This run uses the IHP SG13G2 PDK with a modified .lib file. The gates' delay, capacitance and power values were changed, so the results differ from those of the original IHP SG13G2. The other PDK files (.lef, .gds, wire RC) are unchanged.

### src/rtl/mem_port_arbiter.sv
// rtl/mem_port_arbiter.sv - round-robin fetch/data arbiter for the shared memory port
//
// Ports:
//   clk, rst                  core clock, synchronous active-high reset
//   order_req/address         instruction-fetch request (held until order_cplt)
//   order_rdata, order_cplt   fetched word (held) and one-cycle completion pulse
//   data_rw/size/address/wdata data request: rw 2 = read, 3 = write, 0/1 = idle
//   data_rdata, data_cplt     read data (held) and one-cycle completion pulse
//   mem_rw/size/address/wdata registered memory command, constant while busy
//   mem_rdata, mem_cplt       memory read data and one-cycle completion pulse
//   bus_err                   pulses with *_cplt when a transaction timed out
module mem_port_arbiter #(
  parameter int unsigned TIMEOUT = 1024
) (
  input  logic        clk,
  input  logic        rst,
  input  logic        order_req,
  input  logic [31:0] order_address,
  output logic [31:0] order_rdata,
  output logic        order_cplt,
  input  logic [1:0]  data_rw,
  input  logic [1:0]  data_size,
  input  logic [31:0] data_address,
  input  logic [31:0] data_wdata,
  output logic [31:0] data_rdata,
  output logic        data_cplt,
  output logic [1:0]  mem_rw,
  output logic [1:0]  mem_size,
  output logic [31:0] mem_address,
  output logic [31:0] mem_wdata,
  input  logic [31:0] mem_rdata,
  input  logic        mem_cplt,
  output logic        bus_err
);

  typedef enum logic [1:0] {
    IDLE   = 2'd0,
    BUSY_O = 2'd1,
    BUSY_D = 2'd2,
    RESP   = 2'd3
  } state_t;

  typedef enum logic {
    GRANT_FETCH = 1'b0,
    GRANT_DATA  = 1'b1
  } grant_t;

  // A zero TIMEOUT disables the abort path entirely.
  localparam bit          TIMEOUT_EN = (TIMEOUT != 0);
  localparam logic [15:0] LIMIT      = (TIMEOUT == 0) ? 16'd0 : 16'(TIMEOUT - 1);

  state_t      state, state_d;
  grant_t      last_grant;
  logic [15:0] cnt;

  logic fetch_req, data_req;
  logic grant_fetch, grant_data;
  logic finish, abort;
  logic busy;

  assign fetch_req = order_req;
  assign data_req  = data_rw[1];
  assign busy      = (state == BUSY_O) || (state == BUSY_D);

  always_ff @(posedge clk) begin
    if (rst) begin
      state <= IDLE;
    end else begin
      state <= state_d;
    end
  end

  always_comb begin
    state_d     = state;
    grant_fetch = 1'b0;
    grant_data  = 1'b0;
    finish      = 1'b0;
    abort       = 1'b0;
    case (state)
      IDLE: begin
        // Fetch wins when alone, or when both ask and data went last.
        if (fetch_req && (!data_req || last_grant == GRANT_DATA)) begin
          grant_fetch = 1'b1;
          state_d     = BUSY_O;
        end else if (data_req) begin
          grant_data = 1'b1;
          state_d    = BUSY_D;
        end
      end
      BUSY_O, BUSY_D: begin
        // A completion on the limit cycle takes priority over the abort.
        if (mem_cplt) begin
          finish  = 1'b1;
          state_d = RESP;
        end else if (TIMEOUT_EN && cnt == LIMIT) begin
          finish  = 1'b1;
          abort   = 1'b1;
          state_d = RESP;
        end
      end
      RESP: begin
        state_d = IDLE;
      end
      default: begin
        state_d = IDLE;
      end
    endcase
  end

  always_ff @(posedge clk) begin
    if (rst) begin
      last_grant  <= GRANT_DATA;
      cnt         <= 16'd0;
      mem_rw      <= 2'd0;
      mem_size    <= 2'd0;
      mem_address <= 32'd0;
      mem_wdata   <= 32'd0;
      order_rdata <= 32'd0;
      data_rdata  <= 32'd0;
      order_cplt  <= 1'b0;
      data_cplt   <= 1'b0;
      bus_err     <= 1'b0;
    end else begin
      order_cplt <= 1'b0;
      data_cplt  <= 1'b0;
      bus_err    <= 1'b0;

      if (grant_fetch) begin
        mem_rw      <= 2'd2;
        mem_size    <= 2'd3;
        mem_address <= order_address;
        mem_wdata   <= 32'd0;
        last_grant  <= GRANT_FETCH;
        cnt         <= 16'd0;
      end

      if (grant_data) begin
        mem_rw      <= data_rw;
        mem_size    <= data_size;
        mem_address <= data_address;
        mem_wdata   <= data_wdata;
        last_grant  <= GRANT_DATA;
        cnt         <= 16'd0;
      end

      if (busy && !finish) begin
        cnt <= cnt + 16'd1;
      end

      if (finish) begin
        mem_rw  <= 2'd0;
        bus_err <= abort;
        // mem_rw[0] is clear for reads; writes leave rdata untouched.
        if (state == BUSY_O) begin
          order_cplt <= 1'b1;
          if (!mem_rw[0]) begin
            order_rdata <= abort ? 32'hFFFF_FFFF : mem_rdata;
          end
        end else begin
          data_cplt <= 1'b1;
          if (!mem_rw[0]) begin
            data_rdata <= abort ? 32'hFFFF_FFFF : mem_rdata;
          end
        end
      end
    end
  end

endmodule

### config.mk
export PLATFORM = ihp-sg13g2
export DESIGN_NAME = mem_port_arbiter
export DESIGN_NICKNAME = d
export VERILOG_FILES = /design/src/rtl/mem_port_arbiter.sv
export SDC_FILE = /design/constraint.sdc
export NUM_CORES = 1
export LEC_CHECK = 0
export BUFFER_PORTS_ARGS = -buffer_cell sg13g2_buf_2
export CAP_MARGIN = 20
export CORE_MARGIN = 20
export CORE_UTILIZATION = 40
export DETAILED_ROUTE_END_ITERATION = 8
export LIB_FILES = /design/modified/sg13g2_stdcell_typ_1p20V_25C.lib
export PLACE_DENSITY = 0.74
export SYNTH_ARGS = -nofsm -noshare
export SYNTH_HDL_FRONTEND = slang
export SYNTH_SLANG_ARGS = --single-unit
### constraint.sdc
create_clock -name clk -period 5.8 [get_ports clk]
set_input_delay 0.87 -clock clk [delete_from_list [all_inputs] [get_ports clk]]
set_output_delay 0.87 -clock clk [all_outputs]
set_load 0.02 [all_outputs]
### ihp-sg13g2_excerpts/config.mk
# Excerpt of ihp-sg13g2/config.mk
# A value set with ?= is a default, which the design's own settings replace.
export DONT_USE_CELLS += \
sg13g2_lgcp_1 \
sg13g2_sighold \
sg13g2_slgcp_1 \
sg13g2_dfrbp_2
export MIN_ROUTING_LAYER    ?= Metal2
export MAX_ROUTING_LAYER    ?= Metal5
### ihp-sg13g2_excerpts/tech.lef
# Excerpt of ihp-sg13g2/lef/sg13g2_tech.lef
LAYER Metal1
  TYPE ROUTING ;
  DIRECTION HORIZONTAL ;
  PITCH 0.42 ;
  WIDTH 0.16 ;
END Metal1
LAYER Metal2
  TYPE ROUTING ;
  DIRECTION VERTICAL ;
  PITCH 0.48 ;
  WIDTH 0.20 ;
END Metal2
LAYER Metal3
  TYPE ROUTING ;
  DIRECTION HORIZONTAL ;
  PITCH 0.42 ;
  WIDTH 0.20 ;
END Metal3
LAYER Metal4
  TYPE ROUTING ;
  DIRECTION VERTICAL ;
  PITCH 0.48 ;
  WIDTH 0.20 ;
END Metal4
LAYER Metal5
  TYPE ROUTING ;
  DIRECTION HORIZONTAL ;
  PITCH 0.42 ;
  WIDTH 0.20 ;
END Metal5
# Excerpt of ihp-sg13g2/lef/sg13g2_stdcell.lef
SITE CoreSite
  CLASS CORE ;
  SIZE 0.48 BY 3.78 ;
END CoreSite
### ihp-sg13g2_excerpts/setRC.tcl
# Excerpt of ihp-sg13g2/setRC.tcl
# kohm/um and pF/um, for estimates until the routed wires are extracted.
set_layer_rc -layer Metal2 -resistance 2.53519E-03 -capacitance 1.69121E-04
set_layer_rc -layer Metal3 -resistance 1.54329E-03 -capacitance 1.82832E-04
set_layer_rc -layer Metal4 -resistance 6.31424E-04 -capacitance 1.66454E-04
set_layer_rc -layer Metal5 -resistance 6.84051E-04 -capacitance 8.57431E-05
set_wire_rc -signal -resistance 2.07259E-03 -capacitance 1.73072E-04
set_wire_rc -clock -resistance 2.48603E-03 -capacitance 1.44812E-04
### ihp-sg13g2_excerpts/modified/cells.lib
/* Modified .lib (not the original IHP SG13G2 values) */
/* An excerpt, not the whole library; the values are the modified ones that the flow read. It holds,
   for a selection of cell families, the type with the most total area after synthesis (run 1). Some
   cells of the worst setup path after layout (run 1) are included. Delay tables are given for some
   arcs of that path, cut to the rows and columns near its slews and loads. Of an arc's conditions,
   only those that set its delay on the path are kept. The other tables are samples, cut to their
   first index points. Everything else is left out. */
/* /design/modified/sg13g2_stdcell_typ_1p20V_25C.lib (modified) */
library (sg13g2_stdcell_typ_1p20V_25C) {
  delay_model : table_lookup;
  capacitive_load_unit (1,pf);
  leakage_power_unit : "1pW";
  time_unit : "1ns";
  voltage_unit : "1V";
  nom_voltage : 1.2;
  power_lut_template (POWER_7x7ds1) {
    variable_1 : input_transition_time;
    variable_2 : total_output_net_capacitance;
  }
  lu_table_template (TIMING_DELAY_7x7ds1) {
    variable_1 : input_net_transition;
    variable_2 : total_output_net_capacitance;
  }
  power_lut_template (passive_POWER_7x1ds1) {
    variable_1 : input_transition_time;
  }
  cell (sg13g2_a221oi_1) {
    area : 14.5152;
    cell_leakage_power : 222.577;
    pin (Y) {
      direction : "output";
      function : "!((A1*A2)+(B1*B2)+C1)";
      max_capacitance : 0.3;
      timing () {
        related_pin : "A2";
        timing_sense : negative_unate;
        timing_type : combinational;
        when : "(A1 * B1 * !B2 * !C1)";
        cell_rise (TIMING_DELAY_7x7ds1) {
          index_1 ("0.0966, 0.174");
          index_2 ("0.001, 0.0234, 0.039");
          values ( \
            "0.251621, 0.591167, 0.823436", \
            "0.28637, 0.630745, 0.863384" \
          );
        }
      }
      internal_power () {
        related_pin : "C1";
        rise_power (POWER_7x7ds1) {
          index_1 ("0.0186, 0.0966, 0.174");
          index_2 ("0.001, 0.0234, 0.039");
          values ( \
            "0.00352849, 0.00382433, 0.00382531", \
            "0.00339283, 0.00359806, 0.0036308", \
            "0.00352026, 0.00360275, 0.00357446" \
          );
        }
      }
    }
    pin (A1) {
      direction : "input";
      capacitance : 0.00314454;
    }
    pin (A2) {
      direction : "input";
      capacitance : 0.00318262;
    }
    pin (B1) {
      direction : "input";
      capacitance : 0.0031;
    }
    pin (B2) {
      direction : "input";
      capacitance : 0.00320183;
    }
    pin (C1) {
      direction : "input";
      capacitance : 0.00302725;
    }
  }
  cell (sg13g2_and3_1) {
    area : 12.7008;
    cell_leakage_power : 186.261;
    pin (X) {
      direction : "output";
      function : "(A*B*C)";
      max_capacitance : 0.3;
      timing () {
        related_pin : "A";
        timing_sense : positive_unate;
        timing_type : combinational;
        cell_rise (TIMING_DELAY_7x7ds1) {
          index_1 ("0.0186, 0.0966, 0.174");
          index_2 ("0.001, 0.0234, 0.039");
          values ( \
            "0.109678, 0.20192, 0.255555", \
            "0.148474, 0.241338, 0.295324", \
            "0.176716, 0.271452, 0.325465" \
          );
        }
      }
    }
    pin (A) {
      direction : "input";
      capacitance : 0.00256108;
    }
    pin (B) {
      direction : "input";
      capacitance : 0.00253955;
    }
    pin (C) {
      direction : "input";
      capacitance : 0.0025477;
    }
  }
  cell (sg13g2_buf_1) {
    area : 7.2576;
    cell_leakage_power : 138.999;
    pin (X) {
      direction : "output";
      function : "A";
      max_capacitance : 0.3;
      timing () {
        related_pin : "A";
        timing_sense : positive_unate;
        timing_type : combinational;
        cell_fall (TIMING_DELAY_7x7ds1) {
          index_1 ("0.0186, 0.0966, 0.174, 0.3294");
          index_2 ("0.001, 0.0234, 0.039");
          values ( \
            "0.0769395, 0.157521, 0.20845", \
            "0.124803, 0.207519, 0.258544", \
            "0.153915, 0.238657, 0.289842", \
            "0.193779, 0.2841, 0.335146" \
          );
        }
      }
    }
    pin (A) {
      direction : "input";
      capacitance : 0.00239919;
    }
  }
  cell (sg13g2_dfrbpq_1) {
    area : 48.9888;
    cell_leakage_power : 796.405;
    pin (Q) {
      direction : "output";
      function : "IQ";
      max_capacitance : 0.3;
      timing () {
        related_pin : "CLK";
        timing_sense : non_unate;
        timing_type : rising_edge;
        cell_rise (TIMING_DELAY_7x7ds1) {
          index_1 ("0.0186, 0.0966");
          index_2 ("0.0234, 0.039, 0.0648");
          values ( \
            "0.319041, 0.381416, 0.484908", \
            "0.373971, 0.436513, 0.53949" \
          );
        }
      }
    }
    pin (CLK) {
      direction : "input";
      capacitance : 0.00354519;
      internal_power () {
        rise_power (passive_POWER_7x1ds1) {
          index_1 ("0.0186, 0.0966");
          values ( \
            "0.00784323, 0.00756895" \
          );
        }
      }
    }
    pin (D) {
      direction : "input";
      capacitance : 0.00181711;
    }
    pin (RESET_B) {
      direction : "input";
      capacitance : 0.00651092;
    }
    ff (IQ,IQN) {
      clear : "RESET_B'";
      clocked_on : "CLK";
      next_state : "D";
    }
  }
  cell (sg13g2_inv_1) {
    area : 5.4432;
    cell_leakage_power : 87.5744;
    pin (Y) {
      direction : "output";
      function : "!(A)";
      max_capacitance : 0.3;
      timing () {
        related_pin : "A";
        timing_sense : negative_unate;
        timing_type : combinational;
        cell_rise (TIMING_DELAY_7x7ds1) {
          index_1 ("0.0186, 0.0966");
          index_2 ("0.001, 0.0234");
          values ( \
            "0.0329035, 0.135835", \
            "0.0637334, 0.203806" \
          );
        }
      }
      internal_power () {
        related_pin : "A";
        rise_power (POWER_7x7ds1) {
          index_1 ("0.0186, 0.0966, 0.174");
          index_2 ("0.001, 0.0234, 0.039");
          values ( \
            "0.00160947, 0.00206968, 0.00206335", \
            "0.001609, 0.0018135, 0.00189476", \
            "0.00180348, 0.00175446, 0.00180355" \
          );
        }
      }
    }
    pin (A) {
      direction : "input";
      capacitance : 0.00329757;
    }
  }
  cell (sg13g2_mux2_1) {
    area : 18.144;
    cell_leakage_power : 480.361;
    pin (X) {
      direction : "output";
      function : "(!S*A0)+(S*A1)";
      max_capacitance : 0.3;
      timing () {
        related_pin : "A0";
        timing_sense : positive_unate;
        timing_type : combinational;
        cell_rise (TIMING_DELAY_7x7ds1) {
          index_1 ("0.0186, 0.0966");
          index_2 ("0.001, 0.0234, 0.039");
          values ( \
            "0.149304, 0.282764, 0.366653", \
            "0.216419, 0.350508, 0.434579" \
          );
        }
      }
    }
    pin (A0) {
      direction : "input";
      capacitance : 0.00275274;
    }
    pin (A1) {
      direction : "input";
      capacitance : 0.00285576;
    }
    pin (S) {
      direction : "input";
      capacitance : 0.00499981;
    }
  }
  cell (sg13g2_nand2_1) {
    area : 7.2576;
    cell_leakage_power : 129.181;
    pin (Y) {
      direction : "output";
      function : "!(A*B)";
      max_capacitance : 0.3;
    }
    pin (A) {
      direction : "input";
      capacitance : 0.00285707;
    }
    pin (B) {
      direction : "input";
      capacitance : 0.00294834;
    }
  }
  cell (sg13g2_nand3_1) {
    area : 9.072;
    pin (Y) {
      direction : "output";
      function : "!(A*B*C)";
      max_capacitance : 0.3;
      timing () {
        related_pin : "A";
        timing_sense : negative_unate;
        timing_type : combinational;
        cell_fall (TIMING_DELAY_7x7ds1) {
          index_1 ("0.174, 0.3294, 0.6408");
          index_2 ("0.001, 0.0234, 0.039, 0.0648");
          values ( \
            "0.160134, 0.471855, 0.650337, 0.938805", \
            "0.202233, 0.581957, 0.778152, 1.07686", \
            "0.263386, 0.751158, 0.98598, 1.32496" \
          );
        }
      }
    }
    pin (A) {
      direction : "input";
      capacitance : 0.00285097;
    }
    pin (B) {
      direction : "input";
      capacitance : 0.0029794;
    }
    pin (C) {
      direction : "input";
      capacitance : 0.00294938;
    }
  }
  cell (sg13g2_nor2_1) {
    area : 7.2576;
    cell_leakage_power : 111.117;
    pin (Y) {
      direction : "output";
      function : "!(A+B)";
      max_capacitance : 0.3;
    }
    pin (A) {
      direction : "input";
      capacitance : 0.0044698;
    }
    pin (B) {
      direction : "input";
      capacitance : 0.00429102;
    }
  }
  cell (sg13g2_nor3_2) {
    area : 16.3296;
    pin (Y) {
      direction : "output";
      function : "!(A+B+C)";
      max_capacitance : 0.6;
      timing () {
        related_pin : "C";
        timing_sense : negative_unate;
        timing_type : combinational;
        cell_rise (TIMING_DELAY_7x7ds1) {
          index_1 ("0.174, 0.3294, 0.6408, 1.263");
          index_2 ("0.001, 0.0468, 0.078");
          values ( \
            "0.113118, 0.423155, 0.60931", \
            "0.139574, 0.503291, 0.695095", \
            "0.177806, 0.634376, 0.852759", \
            "0.232056, 0.819266, 1.08932" \
          );
        }
      }
    }
    pin (A) {
      direction : "input";
      capacitance : 0.00846674;
    }
    pin (B) {
      direction : "input";
      capacitance : 0.00845515;
    }
    pin (C) {
      direction : "input";
      capacitance : 0.00819062;
    }
  }
  cell (sg13g2_o21ai_1) {
    area : 9.072;
    cell_leakage_power : 202.624;
    pin (Y) {
      direction : "output";
      function : "!((A1+A2)*B1)";
      max_capacitance : 0.3;
      timing () {
        related_pin : "A1";
        timing_sense : negative_unate;
        timing_type : combinational;
        cell_rise (TIMING_DELAY_7x7ds1) {
          index_1 ("0.0186, 0.0966, 0.174");
          index_2 ("0.001, 0.0234");
          values ( \
            "0.0935781, 0.313078", \
            "0.133488, 0.358445", \
            "0.159438, 0.397271" \
          );
        }
      }
    }
    pin (A1) {
      direction : "input";
      capacitance : 0.00394471;
    }
    pin (A2) {
      direction : "input";
      capacitance : 0.0039085;
    }
    pin (B1) {
      direction : "input";
      capacitance : 0.00375527;
    }
  }
  cell (sg13g2_or3_1) {
    area : 12.7008;
    pin (X) {
      direction : "output";
      function : "(A+B+C)";
      max_capacitance : 0.3;
      timing () {
        related_pin : "C";
        timing_sense : positive_unate;
        timing_type : combinational;
        cell_fall (TIMING_DELAY_7x7ds1) {
          index_1 ("0.174, 0.3294, 0.6408");
          index_2 ("0.0234, 0.039, 0.0648");
          values ( \
            "0.325408, 0.377487, 0.457805", \
            "0.37565, 0.427822, 0.508734", \
            "0.44969, 0.502654, 0.583802" \
          );
        }
      }
    }
    pin (A) {
      direction : "input";
      capacitance : 0.00264611;
    }
    pin (B) {
      direction : "input";
      capacitance : 0.00257818;
    }
    pin (C) {
      direction : "input";
      capacitance : 0.00245114;
    }
  }
  cell (sg13g2_or4_1) {
    area : 14.5152;
    cell_leakage_power : 153.895;
    pin (X) {
      direction : "output";
      function : "(A+B+C+D)";
      max_capacitance : 0.3;
    }
    pin (A) {
      direction : "input";
      capacitance : 0.00263961;
    }
    pin (B) {
      direction : "input";
      capacitance : 0.00254709;
    }
    pin (C) {
      direction : "input";
      capacitance : 0.00251368;
    }
    pin (D) {
      direction : "input";
      capacitance : 0.00242994;
    }
  }
  cell (sg13g2_tiehi) {
    area : 7.2576;
    cell_leakage_power : 112.648;
    pin (L_HI) {
      direction : "output";
      function : "1";
    }
  }
  cell (sg13g2_xor2_1) {
    area : 14.5152;
    cell_leakage_power : 290.163;
    pin (X) {
      direction : "output";
      function : "(A^B)";
      max_capacitance : 0.3;
      timing () {
        related_pin : "A";
        timing_sense : non_unate;
        timing_type : combinational;
        cell_rise (TIMING_DELAY_7x7ds1) {
          index_1 ("0.0186, 0.0966, 0.174");
          index_2 ("0.001, 0.0234, 0.039");
          values ( \
            "0.0998345, 0.324134, 0.477756", \
            "0.148477, 0.380404, 0.534526", \
            "0.178245, 0.427771, 0.583183" \
          );
        }
      }
    }
    pin (A) {
      direction : "input";
      capacitance : 0.00787102;
    }
    pin (B) {
      direction : "input";
      capacitance : 0.00703579;
    }
  }
}
# results with the modified .lib
# Cells and area after synthesis (run 1), for the excerpt's cell types
[synth_cells_by_type] lib_cell="dfrbpq_1" n=154 total_area_um2=7544.3
[synth_cells_by_type] lib_cell="a221oi_1" n=64 total_area_um2=929.0
[synth_cells_by_type] lib_cell="inv_1" n=105 total_area_um2=571.5
[synth_cells_by_type] lib_cell="nor2_1" n=45 total_area_um2=326.6
[synth_cells_by_type] lib_cell="buf_1" n=44 total_area_um2=319.3
[synth_cells_by_type] lib_cell="nand2_1" n=40 total_area_um2=290.3
[synth_cells_by_type] lib_cell="o21ai_1" n=13 total_area_um2=117.9
[synth_cells_by_type] lib_cell="nand3_1" n=12 total_area_um2=108.9
[synth_cells_by_type] lib_cell="and3_1" n=6 total_area_um2=76.2
[synth_cells_by_type] lib_cell="xor2_1" n=4 total_area_um2=58.1
[synth_cells_by_type] lib_cell="or4_1" n=3 total_area_um2=43.5
[synth_cells_by_type] lib_cell="mux2_1" n=2 total_area_um2=36.3
[synth_cells_by_type] lib_cell="or3_1" n=2 total_area_um2=25.4
[synth_cells_by_type] lib_cell="nor3_2" n=1 total_area_um2=16.3
[synth_cells_by_type] lib_cell="tiehi" n=1 total_area_um2=7.3
[synth_cells_by_type] lib_cell="other types (18)" n=178 total_area_um2=2060.5
[synth_cells_by_type] lib_cell="total" n=674 total_area_um2=12531.4

# Slew, load and delay along the final worst setup path (run 1)
# With extracted wires. A load is pins plus wire; the timer also models wire resistance, so a delay can differ from the table's value at that load.
[layout_path_start] kind="register -> register" launch_clock_arrival_ns=0.5952
[layout_arcs] lib_cell="dfrbpq_1" pins="CLK->Q" edges="rise->rise" wire_delay_in_ns=0.0000 input_transition_ns=0.0437 fanout=7 output_load_pF=0.0346 cell_delay_ns=0.3810 out_arrival_ns=0.9763
[layout_arcs] lib_cell="nand3_1" pins="A->Y" edges="rise->fall" wire_delay_in_ns=0.0006 input_transition_ns=0.2095 fanout=5 output_load_pF=0.0314 cell_delay_ns=0.5899 out_arrival_ns=1.5668
[layout_arcs] lib_cell="nor3_2" pins="C->Y" edges="fall->rise" wire_delay_in_ns=0.0003 input_transition_ns=0.5393 fanout=5 output_load_pF=0.0240 cell_delay_ns=0.3790 out_arrival_ns=1.9461
[layout_arcs] lib_cell="a21oi_2" pins="A1->Y" edges="rise->fall" wire_delay_in_ns=0.0004 input_transition_ns=0.3379 fanout=4 output_load_pF=0.0176 cell_delay_ns=0.2800 out_arrival_ns=2.2265
[layout_arcs] lib_cell="or3_1" pins="C->X" edges="fall->fall" wire_delay_in_ns=0.0002 input_transition_ns=0.1975 fanout=6 output_load_pF=0.0317 cell_delay_ns=0.3604 out_arrival_ns=2.5871
[layout_arcs] lib_cell="buf_1" pins="A->X" edges="fall->fall" wire_delay_in_ns=0.0005 input_transition_ns=0.1651 fanout=6 output_load_pF=0.0237 cell_delay_ns=0.2359 out_arrival_ns=2.8235
[layout_arcs] lib_cell="buf_1" pins="A->X" edges="fall->fall" wire_delay_in_ns=0.0002 input_transition_ns=0.1180 fanout=8 output_load_pF=0.0368 cell_delay_ns=0.2596 out_arrival_ns=3.0834
[layout_arcs] lib_cell="buf_1" pins="A->X" edges="fall->fall" wire_delay_in_ns=0.0008 input_transition_ns=0.1747 fanout=8 output_load_pF=0.0364 cell_delay_ns=0.2813 out_arrival_ns=3.3655
[layout_arcs] lib_cell="a221oi_1" pins="A2->Y" edges="fall->rise" wire_delay_in_ns=0.0002 input_transition_ns=0.1739 fanout=1 output_load_pF=0.0054 cell_delay_ns=0.3534 out_arrival_ns=3.7191
[layout_path_end] t_arrival_ns=3.7192 t_required_ns=6.1381 slack_ns=2.4189

# results with the modified .lib
==> results of run 1 <==
[layout make-up]
cell class,instances,area share
Clock buffer,55,0.0911
Inverter,105,0.0327
Multi-Input combinational cell,354,0.211
Sequential cell,154,0.432
Tie cell,154,0.0640
Timing Repair Buffer,340,0.169
[sequential cells by signal, summed over array words and instances (netlist names)]
register,cells
data_rdata,32
mem_address,32
mem_wdata,32
order_rdata,32
cnt,16
mem_rw,2
mem_size,2
state,2
bus_err,1
data_cplt,1
last_grant,1
order_cplt,1
[routing by layer]
metal,vias up,wire (um),track usage,share of wire
Metal4,2,529,0.00187,0.017
Metal5,-,5,0,0.00017
Metal3,78,15400,0.153,0.51
Metal2,2767,14300,0.190,0.47
Metal1,3295,-,-,-
[logic make-up after synthesis]
family,after synthesis
AOI/OAI and AO/OA,200
xor gates and xnor gates,5
buffers and inverters,165
DFF,154
muxes,2
other,1
and+or+nand+nor,147
[power by group through the flow]
stage | clock network (mW) | logic (mW) | registers [mW]
2_1_floorplan | 0 | 0.178 | 1.19
4_1_cts | 1.39 | 0.365 | 1.14
3_5_place_dp | 0 | 0.363 | 1.15
3_3_place_gp | 0 | 0.359 | 1.15
5_1_grt | 1.44 | 0.400 | 1.15
6_report | 1.38 | 0.366 | 1.14
[worst paths after layout]
kind | from | endpoint | slack (ps) | cells after the start
worst max-delay path | cnt[0]$_SDFFE_PP0P_ | data_rdata[9]$_SDFFE_PP0P_ | 2420 | 8
worst min-delay path | cnt[9]$_SDFFE_PP0P_ | cnt[9]$_SDFFE_PP0P_ | 470 | 1
worst max register to register | cnt[0]$_SDFFE_PP0P_ | data_rdata[9]$_SDFFE_PP0P_ | 2420 | 8
worst min register to register | cnt[9]$_SDFFE_PP0P_ | cnt[9]$_SDFFE_PP0P_ | 470 | 1
[layout by cell type, fill, tap and decap left out, types with 33 or more instances in the layout]
cell	count
inv_1	105
buf_8	33
nand2_1	40
tiehi	154
dfrbpq_1	154
nor2_1	45
buf_1	70
buf_2	270
a221oi_1	64
a21oi_1	51
a22oi_1	65
[stage by stage]
step,hold slack (ps),utilization,setup WS (ps)
2_1_floorplan,415,-,3490
3_3_place_gp,457,0.517,2680
3_5_place_dp,448,0.517,2470
4_1_cts,465,0.569,2420
5_1_grt,495,0.569,2100
6_report,467,0.569,2420
==> out/qor.yml, run 1 <==
yosys:
  post_synth_and_or_nand_nor_area_fraction: 0.102
  main_combinational_cell_family_by_area_after_synthesis: "compound AO/OA/AOI/OAI gates"
  ys_top_cells_by_count: "dfrbpq_1, inv_1, a22oi_1"
  post_synth_instance_area_um2: 12500
  muxShareOfSynthArea: 0.00290
  area_fraction_of_the_dominant_cell_type_after_synthesis: 0.602
  synth_area_leader_cell: "dfrbpq_1"
  synthXorXnorAreaFrac: 0.00579
  postSynthCellCount: 674
  yosys.cell_types.count: 33
  post_synth_main_area_contributors: "dfrbpq_1, a221oi_1, a22oi_1"
  synth.most_common_cell: "dfrbpq_1"
  compound_gate_portion_of_the_synthesized_area: 0.184
  yosysWarningCount: 1
  synth_sequential_area_ratio: 0.602
  synth_ff_type: "dfrbpq_1"
  post_synth.cell_area_avg_um2: 18.6
  ys_seq_elements: 154
global_route:
  global_route.overflow_total: 0
  grtUsageTotal: 0.0854
  number_of_antenna_violations_at_the_first_check_in_global_routing: 0
  grt_pass1_wl_mm: 46.3
  first_global_vias: 6770
  grt_max_degree: 17
min_path:
  min-delay-path-class: "register to register"
worst_setup_path:
  crit_path_max_fanout: 8
  path_delay_family: "simple AND/OR/NAND/NOR gates"
  end_kind: "register"
  path_cells: "nand3_1 > nor3_2 > a21oi_2 > or3_1 > buf_1 > buf_1 > buf_1 > a221oi_1"
  category_of_the_most_critical_setup_path: "register to register"
  slowest_delay_ps: 590
  crit_path_frequent_cell: "buf_1"
  buffers_and_inverters_on_the_worst_path: 3
  critPathLaunchType: "register"
  cp_slowest_cell: "nand3_1"
  worst_ep_arrival_time_ps: 3720
  cp_data_required_time_ps: 6140
place:
  place.detailed.instances: 1107
  buffer_ports.inserted: 270
  dp.final_hpwl_mm: 24.4
  gp_congestion: 0.622
  post_dp_cell_area_um2: 15900
outcome:
  failed_checks: "max-fanout violations"
  run_status: "complete, but fails checks"
floorplanning:
  taps: 0
  placeableCoreArea_um2: 30700
  fp.dieW_um: 217
  ios: 271
  placement_rows: 46
  dieArea_um2: 47100
  floorplan.die.height_um: 217
  initial_core_util: 0.408
detailed_routing:
  drt_iter0_drc: 316
  route.final.wire_length_mm: 30.3
  route.vias.total: 6142
  avgRoutedWirePerCell_um: 26.0
  ant_nets: 0
  drc_errors: 0
  routed_via_density: 5.29
  dr.pass1.iters: 5
power_and_ir_drop:
  seq_power_share: 0.395
  power-per-cell-area_nw_per_um2: 165
  p_int_mw: 2.22
  static-leakage-power_nw: 1700
  power.switching_mw: 0.666
  power_mw: 2.88
  power.combinational.fraction: 0.127
  switching_power_share_of_the_total: 0.231
  clockPowerShare: 0.478
  peakVddDrop_v: 0.00302
clock_network:
  cts_inserted_buffers: 49
  cts_clock_pin_slew_for_the_worst_setup_and_hold_paths_ps: 40
  htree_num_levels: 5
  ctsLongestPathBuffers: 3
  ctsResizeCount: 0
  insertion_delay_ps: 600
  cts_sinks: 154
  postCtsSetupBuffers: 0
  cts_tree: "built"
  ctsRootBufferMaster: "buf_8"
  cts-hold-fix-buffers: 0
sta:
  setup_tns_ps: 0
  period_share: 0.583
  relSlewSlack: 0.728
  rsz0062_at_grt: "false"
  max_fanout_violation_count: 1
  fmax_ghz: 0.296
  setup_viol_count_final: 0
  slew_violations: 0
  final_hold_viol_count: 0
  clock-skew-final_ps: 12.6
  timing.final.crit_period_ps: 3380
  timing_worst_slew_pin_value_ps: 681
run:
  max-cap-violations: 0
cells_and_area:
  post_route_cells_drive_above_1_share: 0.284
  total_area_of_multi_input_combinational_cells_um2: 3690
  flow.area_growth_from_synthesis_pct: 39.4
  finalNetCount: 1294
  post_layout_nonfiller_instances: 1162
  num_antenna_cells: 0
  register_area_um2: 7540
  fillCellCount: 1661
  design_area_um2: 17500
No activity file was read; power rests on OpenSTA's default activity.
==> run 2: changes to the inputs <==
--- a/config.mk
+++ b/config.mk
@@ -5,6 +5,7 @@
 export SDC_FILE = /design/constraint.sdc
 export NUM_CORES = 1
 export LEC_CHECK = 0
+export ABC_AREA = 1
 export BUFFER_PORTS_ARGS = -buffer_cell sg13g2_buf_2
 export CAP_MARGIN = 20
 export CORE_MARGIN = 20
==> constraint.sdc (replaced) <==
create_clock -name clk -period 3.2 [get_ports clk]
set_input_delay 0.48 -clock clk [delete_from_list [all_inputs] [get_ports clk]]
set_output_delay 0.48 -clock clk [all_outputs]
set_load 0.02 [all_outputs]
# results with the modified .lib
==> run 2 against run 1 <==
- the run still ends with max-fanout violations unresolved
- synthesized cell count increased by 7.4%
- clock power rose by 80%
- final cell count up 7.4%
- setup slack worse by 2200 ps
- critical path depth grew 5
- via count increased by 3.5%
- largest power group unchanged
- highest routed layer is now Metal4
==> out/qor.yml, run 2 <==
power_and_ir_drop:
  clockPowerShare: 0.402
  switching_power_share_of_the_total: 0.279
  power.combinational.fraction: 0.227
  power-per-cell-area_nw_per_um2: 344
  peakVddDrop_v: 0.00422
  seq_power_share: 0.371
  p_int_mw: 4.46
  power.switching_mw: 1.73
  static-leakage-power_nw: 1630
place:
  post_dp_cell_area_um2: 16200
  gp_congestion: 0.631
  buffer_ports.inserted: 270
  dp.final_hpwl_mm: 25.3
yosys:
  post_synth_main_area_contributors: "dfrbpq_1, nor2_1, a22oi_1"
  yosys.cell_types.count: 28
  synthXorXnorAreaFrac: 0.00347
  ys_top_cells_by_count: "nor2_1, dfrbpq_1, a22oi_1"
  post_synth_and_or_nand_nor_area_fraction: 0.236
  post_synth.cell_area_avg_um2: 17.3
  compound_gate_portion_of_the_synthesized_area: 0.104
  postSynthCellCount: 724
  synth_area_leader_cell: "dfrbpq_1"
  main_combinational_cell_family_by_area_after_synthesis: "simple AND/OR/NAND/NOR gates"
  synth.most_common_cell: "nor2_1"
  synth_sequential_area_ratio: 0.602
  muxShareOfSynthArea: 0
  synth_ff_type: "dfrbpq_1"
  area_fraction_of_the_dominant_cell_type_after_synthesis: 0.602
  yosysWarningCount: 1
  post_synth_instance_area_um2: 12500
  ys_seq_elements: 154
min_path:
  hold_path_depth: 2
  hold_start: "rst"
  min-delay-path-class: "primary input to register"
  whs_endpoint: "order_rdata[25]$_SDFFE_PP0P_"
worst_setup_path:
  timing.reg2reg.setup_slack_ps: 200
  critical_path.reg2reg.startpoint: "cnt[2]$_SDFFE_PP0P_"
  crit_path_max_fanout: 6
  cp_data_required_time_ps: 3590
  critical_path.reg2reg.endpoint: "order_rdata[31]$_SDFFE_PP0P_"
  critPathLaunchType: "register"
  worst_ep_arrival_time_ps: 3380
  startpoint: "cnt[2]$_SDFFE_PP0P_"
  end_kind: "register"
  reg2regPathDepth: 13
  category_of_the_most_critical_setup_path: "register to register"
clock_network:
  cts_sinks: 154
  cts_tree: "built"
  cts_clock_pin_slew_for_the_worst_setup_and_hold_paths_ps: 40
  insertion_delay_ps: 590
  ctsRootBufferMaster: "buf_8"
  ctsLongestPathBuffers: 3
  cts_inserted_buffers: 49
  htree_num_levels: 5
sta:
  period_share: 0.936
  timing_worst_slew_pin_value_ps: 340
  timing.final.crit_period_ps: 3000
  slew_violations: 0
  hold_slack_ps: 235
  fmax_ghz: 0.334
  max_fanout_violation_count: 1
  clock-skew-final_ps: 10.6
  final_hold_viol_count: 0
  setup_viol_count_final: 0
  relSlewSlack: 0.864
cells_and_area:
  design_area_um2: 18000
  num_antenna_cells: 0
  finalNetCount: 1380
  mostFrequentLayoutCells: "buf_2, nor2_1, tiehi"
  flow.area_growth_from_synthesis_pct: 43.6
  fillCellCount: 1639
  postLayoutCoreUtil: 0.586
  final_common_cell: "buf_2"
  post_route_cells_drive_above_1_share: 0.301
global_route:
  first_global_vias: 6808
  number_of_antenna_violations_at_the_first_check_in_global_routing: 0
  grt_pass1_wl_mm: 47.0
  global_route.overflow_total: 0
  grt_max_degree: 17
  grtUsageTotal: 0.0871
detailed_routing:
  avgRoutedWirePerCell_um: 25.0
  ant_nets: 0
  route.final.wire_length_mm: 31.2
  routed_via_density: 5.09
  drt_iter0_drc: 216
  route.layer.metal2.wl_mm: 14.7
  drc_errors: 0
  dr.pass1.iters: 4
  route.vias.total: 6356
  route.metal4.wl_um: 476
  metal3_wirelength_mm: 16.1
floorplanning:
  taps: 0
  fp.dieW_um: 217
  initial_core_util: 0.408
  placement_rows: 46
  ios: 271
  placeableCoreArea_um2: 30700
  dieArea_um2: 47100
  floorplan.die.height_um: 217
outcome:
  failed_checks: "max-fanout violations"
  run_status: "complete, but fails checks"
run:
  max-cap-violations: 0
## run 2: cell types whose count changed after synthesis, sizes merged, moves of 8 or more
cell,before,now
a21oi,53,45
inv,105,23
nor2,45,185
a221oi,64,0
buf,60,51
nand2b,6,32
a22oi,65,74
nor3,11,74
## run 2: how the worst max path moves through the flow
stage | cells after the start | to | slack (ps)
3_3_place_gp | 11 | data_rdata[24]$_SDFFE_PP0P_ | 210
3_5_place_dp | 12 | data_rdata[29]$_SDFFE_PP0P_ | -100
4_1_cts | 12 | data_rdata[28]$_SDFFE_PP0P_ | 80
6_report | 13 | order_rdata[31]$_SDFFE_PP0P_ | 200
5_1_grt | 13 | order_rdata[25]$_SDFFE_PP0P_ | -0.5
2_1_floorplan | 11 | data_rdata[21]$_SDFFE_PP0P_ | 290
## run 2: worst max-delay path, stage by stage (launching register included)
cell	delay [ps]
dfrbpq_2	300
and3_2	200
nand3_1	250
nor3_2	230
nand3_1	310
nor3_2	220
buf_2	220
nand2_2	180
buf_8	200
buf_1	130
buf_1	130
nand2b_1	170
nor2_1	110
nor3_1	150
## run 2: metrics by stage
stage                     setup TNS [ps]  total power, mW  instances  setup WS [ps]
after CTS                              0             6.19       1234           79.5
after global routing              -0.498             6.48       1248         -0.498
after detailed placement            -595             3.70       1179           -104
after global placement                 0             3.67       1178            206
final                                  0             6.19       1248            204
after floorplan                        0             3.16        877            292
## run 2: area by class of cell
| cell class | instances | area, um2 | share of cell area |
|---|---|---|---|
| clock buffers | 55 | 1590 | 0.0884 |
| multi-input cells | 493 | 4340 | 0.241 |
| inverters | 23 | 125 | 0.00695 |
| tie cells | 154 | 1120 | 0.0621 |
| flip-flops and latches | 154 | 7550 | 0.419 |
| repair buffers | 369 | 3290 | 0.183 |
## run 2: what timing repair did
action	in CTS	in global routing
pin swaps	0	5
gates resized for setup	2	23
hold buffers	0	0
setup buffers	0	14
setup endpoints to repair	8	59
gates cloned	0	0
## run 2: logic make-up after synthesis
logic type	Yosys count
simple gates	361
flops	154
xor+xnor	3
compound gates	129
other cells	1
buf+inv	76
## run 2: power by group through the flow
stage	sequential [mW]	clock [mW]	combinational, mW
6_report	2.30	2.49	1.41
3_5_place_dp	2.32	0	1.37
4_1_cts	2.30	2.51	1.38
5_1_grt	2.33	2.60	1.54
2_1_floorplan	2.46	0	0.693
3_3_place_gp	2.32	0	1.35
## run 2: routing by layer
| layer | global-route usage | vias to the layer above | share of wire |
|---|---|---|---|
| Metal1 | - | 3472 | - |
| Metal2 | 0.189 | 2810 | 0.47 |
| Metal3 | 0.161 | 74 | 0.51 |
| Metal4 | 0 | 0 | 0.015 |
| Metal5 | 0 | - | 0 |
==> run 3: changes to the inputs <==
--- a/config.mk
+++ b/config.mk
@@ -6,13 +6,13 @@
 export NUM_CORES = 1
 export LEC_CHECK = 0
 export ABC_AREA = 1
-export BUFFER_PORTS_ARGS = -buffer_cell sg13g2_buf_2
 export CAP_MARGIN = 20
 export CORE_MARGIN = 20
 export CORE_UTILIZATION = 40
 export DETAILED_ROUTE_END_ITERATION = 8
+export DONT_BUFFER_PORTS = 1
 export LIB_FILES = /design/modified/sg13g2_stdcell_typ_1p20V_25C.lib
-export PLACE_DENSITY = 0.74
+export PLACE_DENSITY = 0.64
 export SYNTH_ARGS = -nofsm -noshare
 export SYNTH_HDL_FRONTEND = slang
 export SYNTH_SLANG_ARGS = --single-unit
# results with the modified .lib
==> run 3 against run 2 <==
- the run ends with negative hold slack, max-fanout violations unresolved
- sequential power grew 10%
- hold slack lost 240 ps
- power is 4.0% lower
- die area unchanged
- global-route usage is 0.64 points lower
- critical path depth grew 6
- critical endpoint is now cnt[8]$_SDFFE_PP0P_
- largest cell class unchanged
- highest routed layer is now Metal5
==> out/qor.yml, run 3 (same netlist as run 2, synthesis figures left out) <==
sta:
  rsz0062_at_grt: "true"
  setup_viol_count_final: 0
  slew_violations: 0
  timing_worst_slew_pin_value_ps: 338
  clock-skew-final_ps: 5.53
  relSlewSlack: 0.865
  setup_tns_ps: 0
  period_share: 0.985
  max_fanout_violation_count: 1
  final_hold_viol_count: 3
  fmax_ghz: 0.317
  timing.final.crit_period_ps: 3150
  hold_slack_ps: -2.40
global_route:
  grt_max_degree: 145
  grt_pass1_wl_mm: 42.4
  global_route.overflow_total: 0
  first_global_vias: 5527
  number_of_antenna_violations_at_the_first_check_in_global_routing: 0
  grtUsageTotal: 0.0807
cells_and_area:
  register_area_um2: 7550
  mostFrequentLayoutCells: "nor2_1, tiehi, dfrbpq_1"
  post_layout_nonfiller_instances: 980
  final_common_cell: "nor2_1"
  postLayoutCoreUtil: 0.511
  finalNetCount: 1112
  design_area_um2: 15700
  flow.area_growth_from_synthesis_pct: 25.1
  num_antenna_cells: 0
  total_area_of_multi_input_combinational_cells_um2: 4370
  fillCellCount: 1701
  post_route_cells_drive_above_1_share: 0.116
worst_setup_path:
  crit_path_max_fanout: 3
  end_kind: "register"
  critical_path.reg2reg.startpoint: "cnt[1]$_SDFFE_PP0P_"
  reg2regPathDepth: 19
  category_of_the_most_critical_setup_path: "register to register"
  worst_ep_arrival_time_ps: 3540
  critPathLaunchType: "register"
  cp_data_required_time_ps: 3590
  timing.reg2reg.setup_slack_ps: 50
  critical_path.reg2reg.endpoint: "cnt[8]$_SDFFE_PP0P_"
detailed_routing:
  route.vias.total: 5554
  top_layer: "Metal5"
  dr.pass1.iters: 4
  avgRoutedWirePerCell_um: 29.9
  drc_errors: 0
  drt_iter0_drc: 240
  route.layer.metal2.wl_mm: 14.4
  route.metal4.wl_um: 480
  route.final.wire_length_mm: 29.3
  routed_via_density: 5.67
  metal3_wirelength_mm: 14.4
  ant_nets: 0
power_and_ir_drop:
  power-per-cell-area_nw_per_um2: 379
  peakVddDrop_v: 0.00425
  power_mw: 5.94
  static-leakage-power_nw: 1900
floorplanning:
  dieArea_um2: 47100
  taps: 0
  fp.dieW_um: 217
  ios: 271
  floorplan.die.height_um: 217
  placement_rows: 46
  placeableCoreArea_um2: 30700
  initial_core_util: 0.408
clock_network:
  cts_sinks: 154
  cts_clock_pin_slew_for_the_worst_setup_and_hold_paths_ps: 40
  insertion_delay_ps: 590
  htree_num_levels: 5
  ctsRootBufferMaster: "buf_8"
  ctsLongestPathBuffers: 3
  cts_tree: "built"
  cts_inserted_buffers: 49
outcome:
  run_status: "complete, but fails checks"
  failed_checks: "negative hold slack, max-fanout violations"
min_path:
  hold_path_depth: 1
  whs_endpoint: "mem_wdata[30]$_SDFFE_PP0P_"
  min-delay-path-class: "primary input to register"
  hold_start: "rst"
place:
  buffer_ports.inserted: 0
  dp.final_hpwl_mm: 22.4
  place.detailed.instances: 892
  post_dp_cell_area_um2: 13600
  gp_congestion: 0.652
run:
  max-cap-violations: 0
run 3: worst max-delay path: stages (launching register included):
cell      delay, ps
dfrbpq_2        280
and3_2          180
nand3_1         280
nor3_2          240
buf_1           160
buf_1           100
buf_1           110
buf_1           110
buf_1           120
buf_1           120
buf_1           120
buf_1           140
buf_1           130
buf_1           100
buf_1           100
buf_1           110
buf_1           120
nand2_2         130
a21oi_2         140
nor2b_1         170
run 3: metal layers:
| metal | track usage | up-vias |
|---|---|---|
| Metal3 | 0.142 | 107 |
| Metal1 | - | 2921 |
| Metal4 | 0 | 2 |
| Metal5 | 0 | - |
| Metal2 | 0.185 | 2524 |
run 3: final cells by class:
| type | count | area share |
|---|---|---|
| tie | 154 | 0.0712 |
| inverter | 23 | 0.00798 |
| timing repair buffer | 101 | 0.0602 |
| clock buffer | 55 | 0.101 |
| multi-input combinational | 493 | 0.278 |
| sequential | 154 | 0.481 |
run 3: power by group:
part           total, mW  switching (mW)  internal [mW]
clock               2.50           0.728           1.77
combinational      0.910           0.573          0.336
sequential          2.54           0.372           2.17
total               5.94            1.67           4.27
run 3: repair_timing:
| item | CTS | global route |
|---|---|---|
| hold endpoints to repair | 1 | 0 |
| setup buffers | 3 | 30 |
| hold buffers | 1 | 0 |
| endpoints found under the setup margin | 11 | 74 |
| resized for setup | 2 | 47 |
| pin swaps | 2 | 14 |
run 3: metrics by stage:
step	setup WS [ps]	hold slack [ps]
floorplan	292	441
global placement	75.1	511
detailed placement	-13.0	511
CTS	2.56	15.4
global route	-158	32.6
finish	46.8	-2.40
run 3: worst max path at each step:
stage,start,endpoint,slack (ps),cells past startpoint
2_1_floorplan,cnt[0]$_SDFFE_PP0P_,data_rdata[21]$_SDFFE_PP0P_,290,11
3_3_place_gp,cnt[2]$_SDFFE_PP0P_,data_rdata[15]$_SDFFE_PP0P_,80,11
3_5_place_dp,cnt[1]$_SDFFE_PP0P_,data_rdata[25]$_SDFFE_PP0P_,-10,11
4_1_cts,cnt[1]$_SDFFE_PP0P_,data_rdata[20]$_SDFFE_PP0P_,3,11
5_1_grt,cnt[1]$_SDFFE_PP0P_,cnt[8]$_SDFFE_PP0P_,-160,19
6_report,cnt[1]$_SDFFE_PP0P_,cnt[8]$_SDFFE_PP0P_,50,19
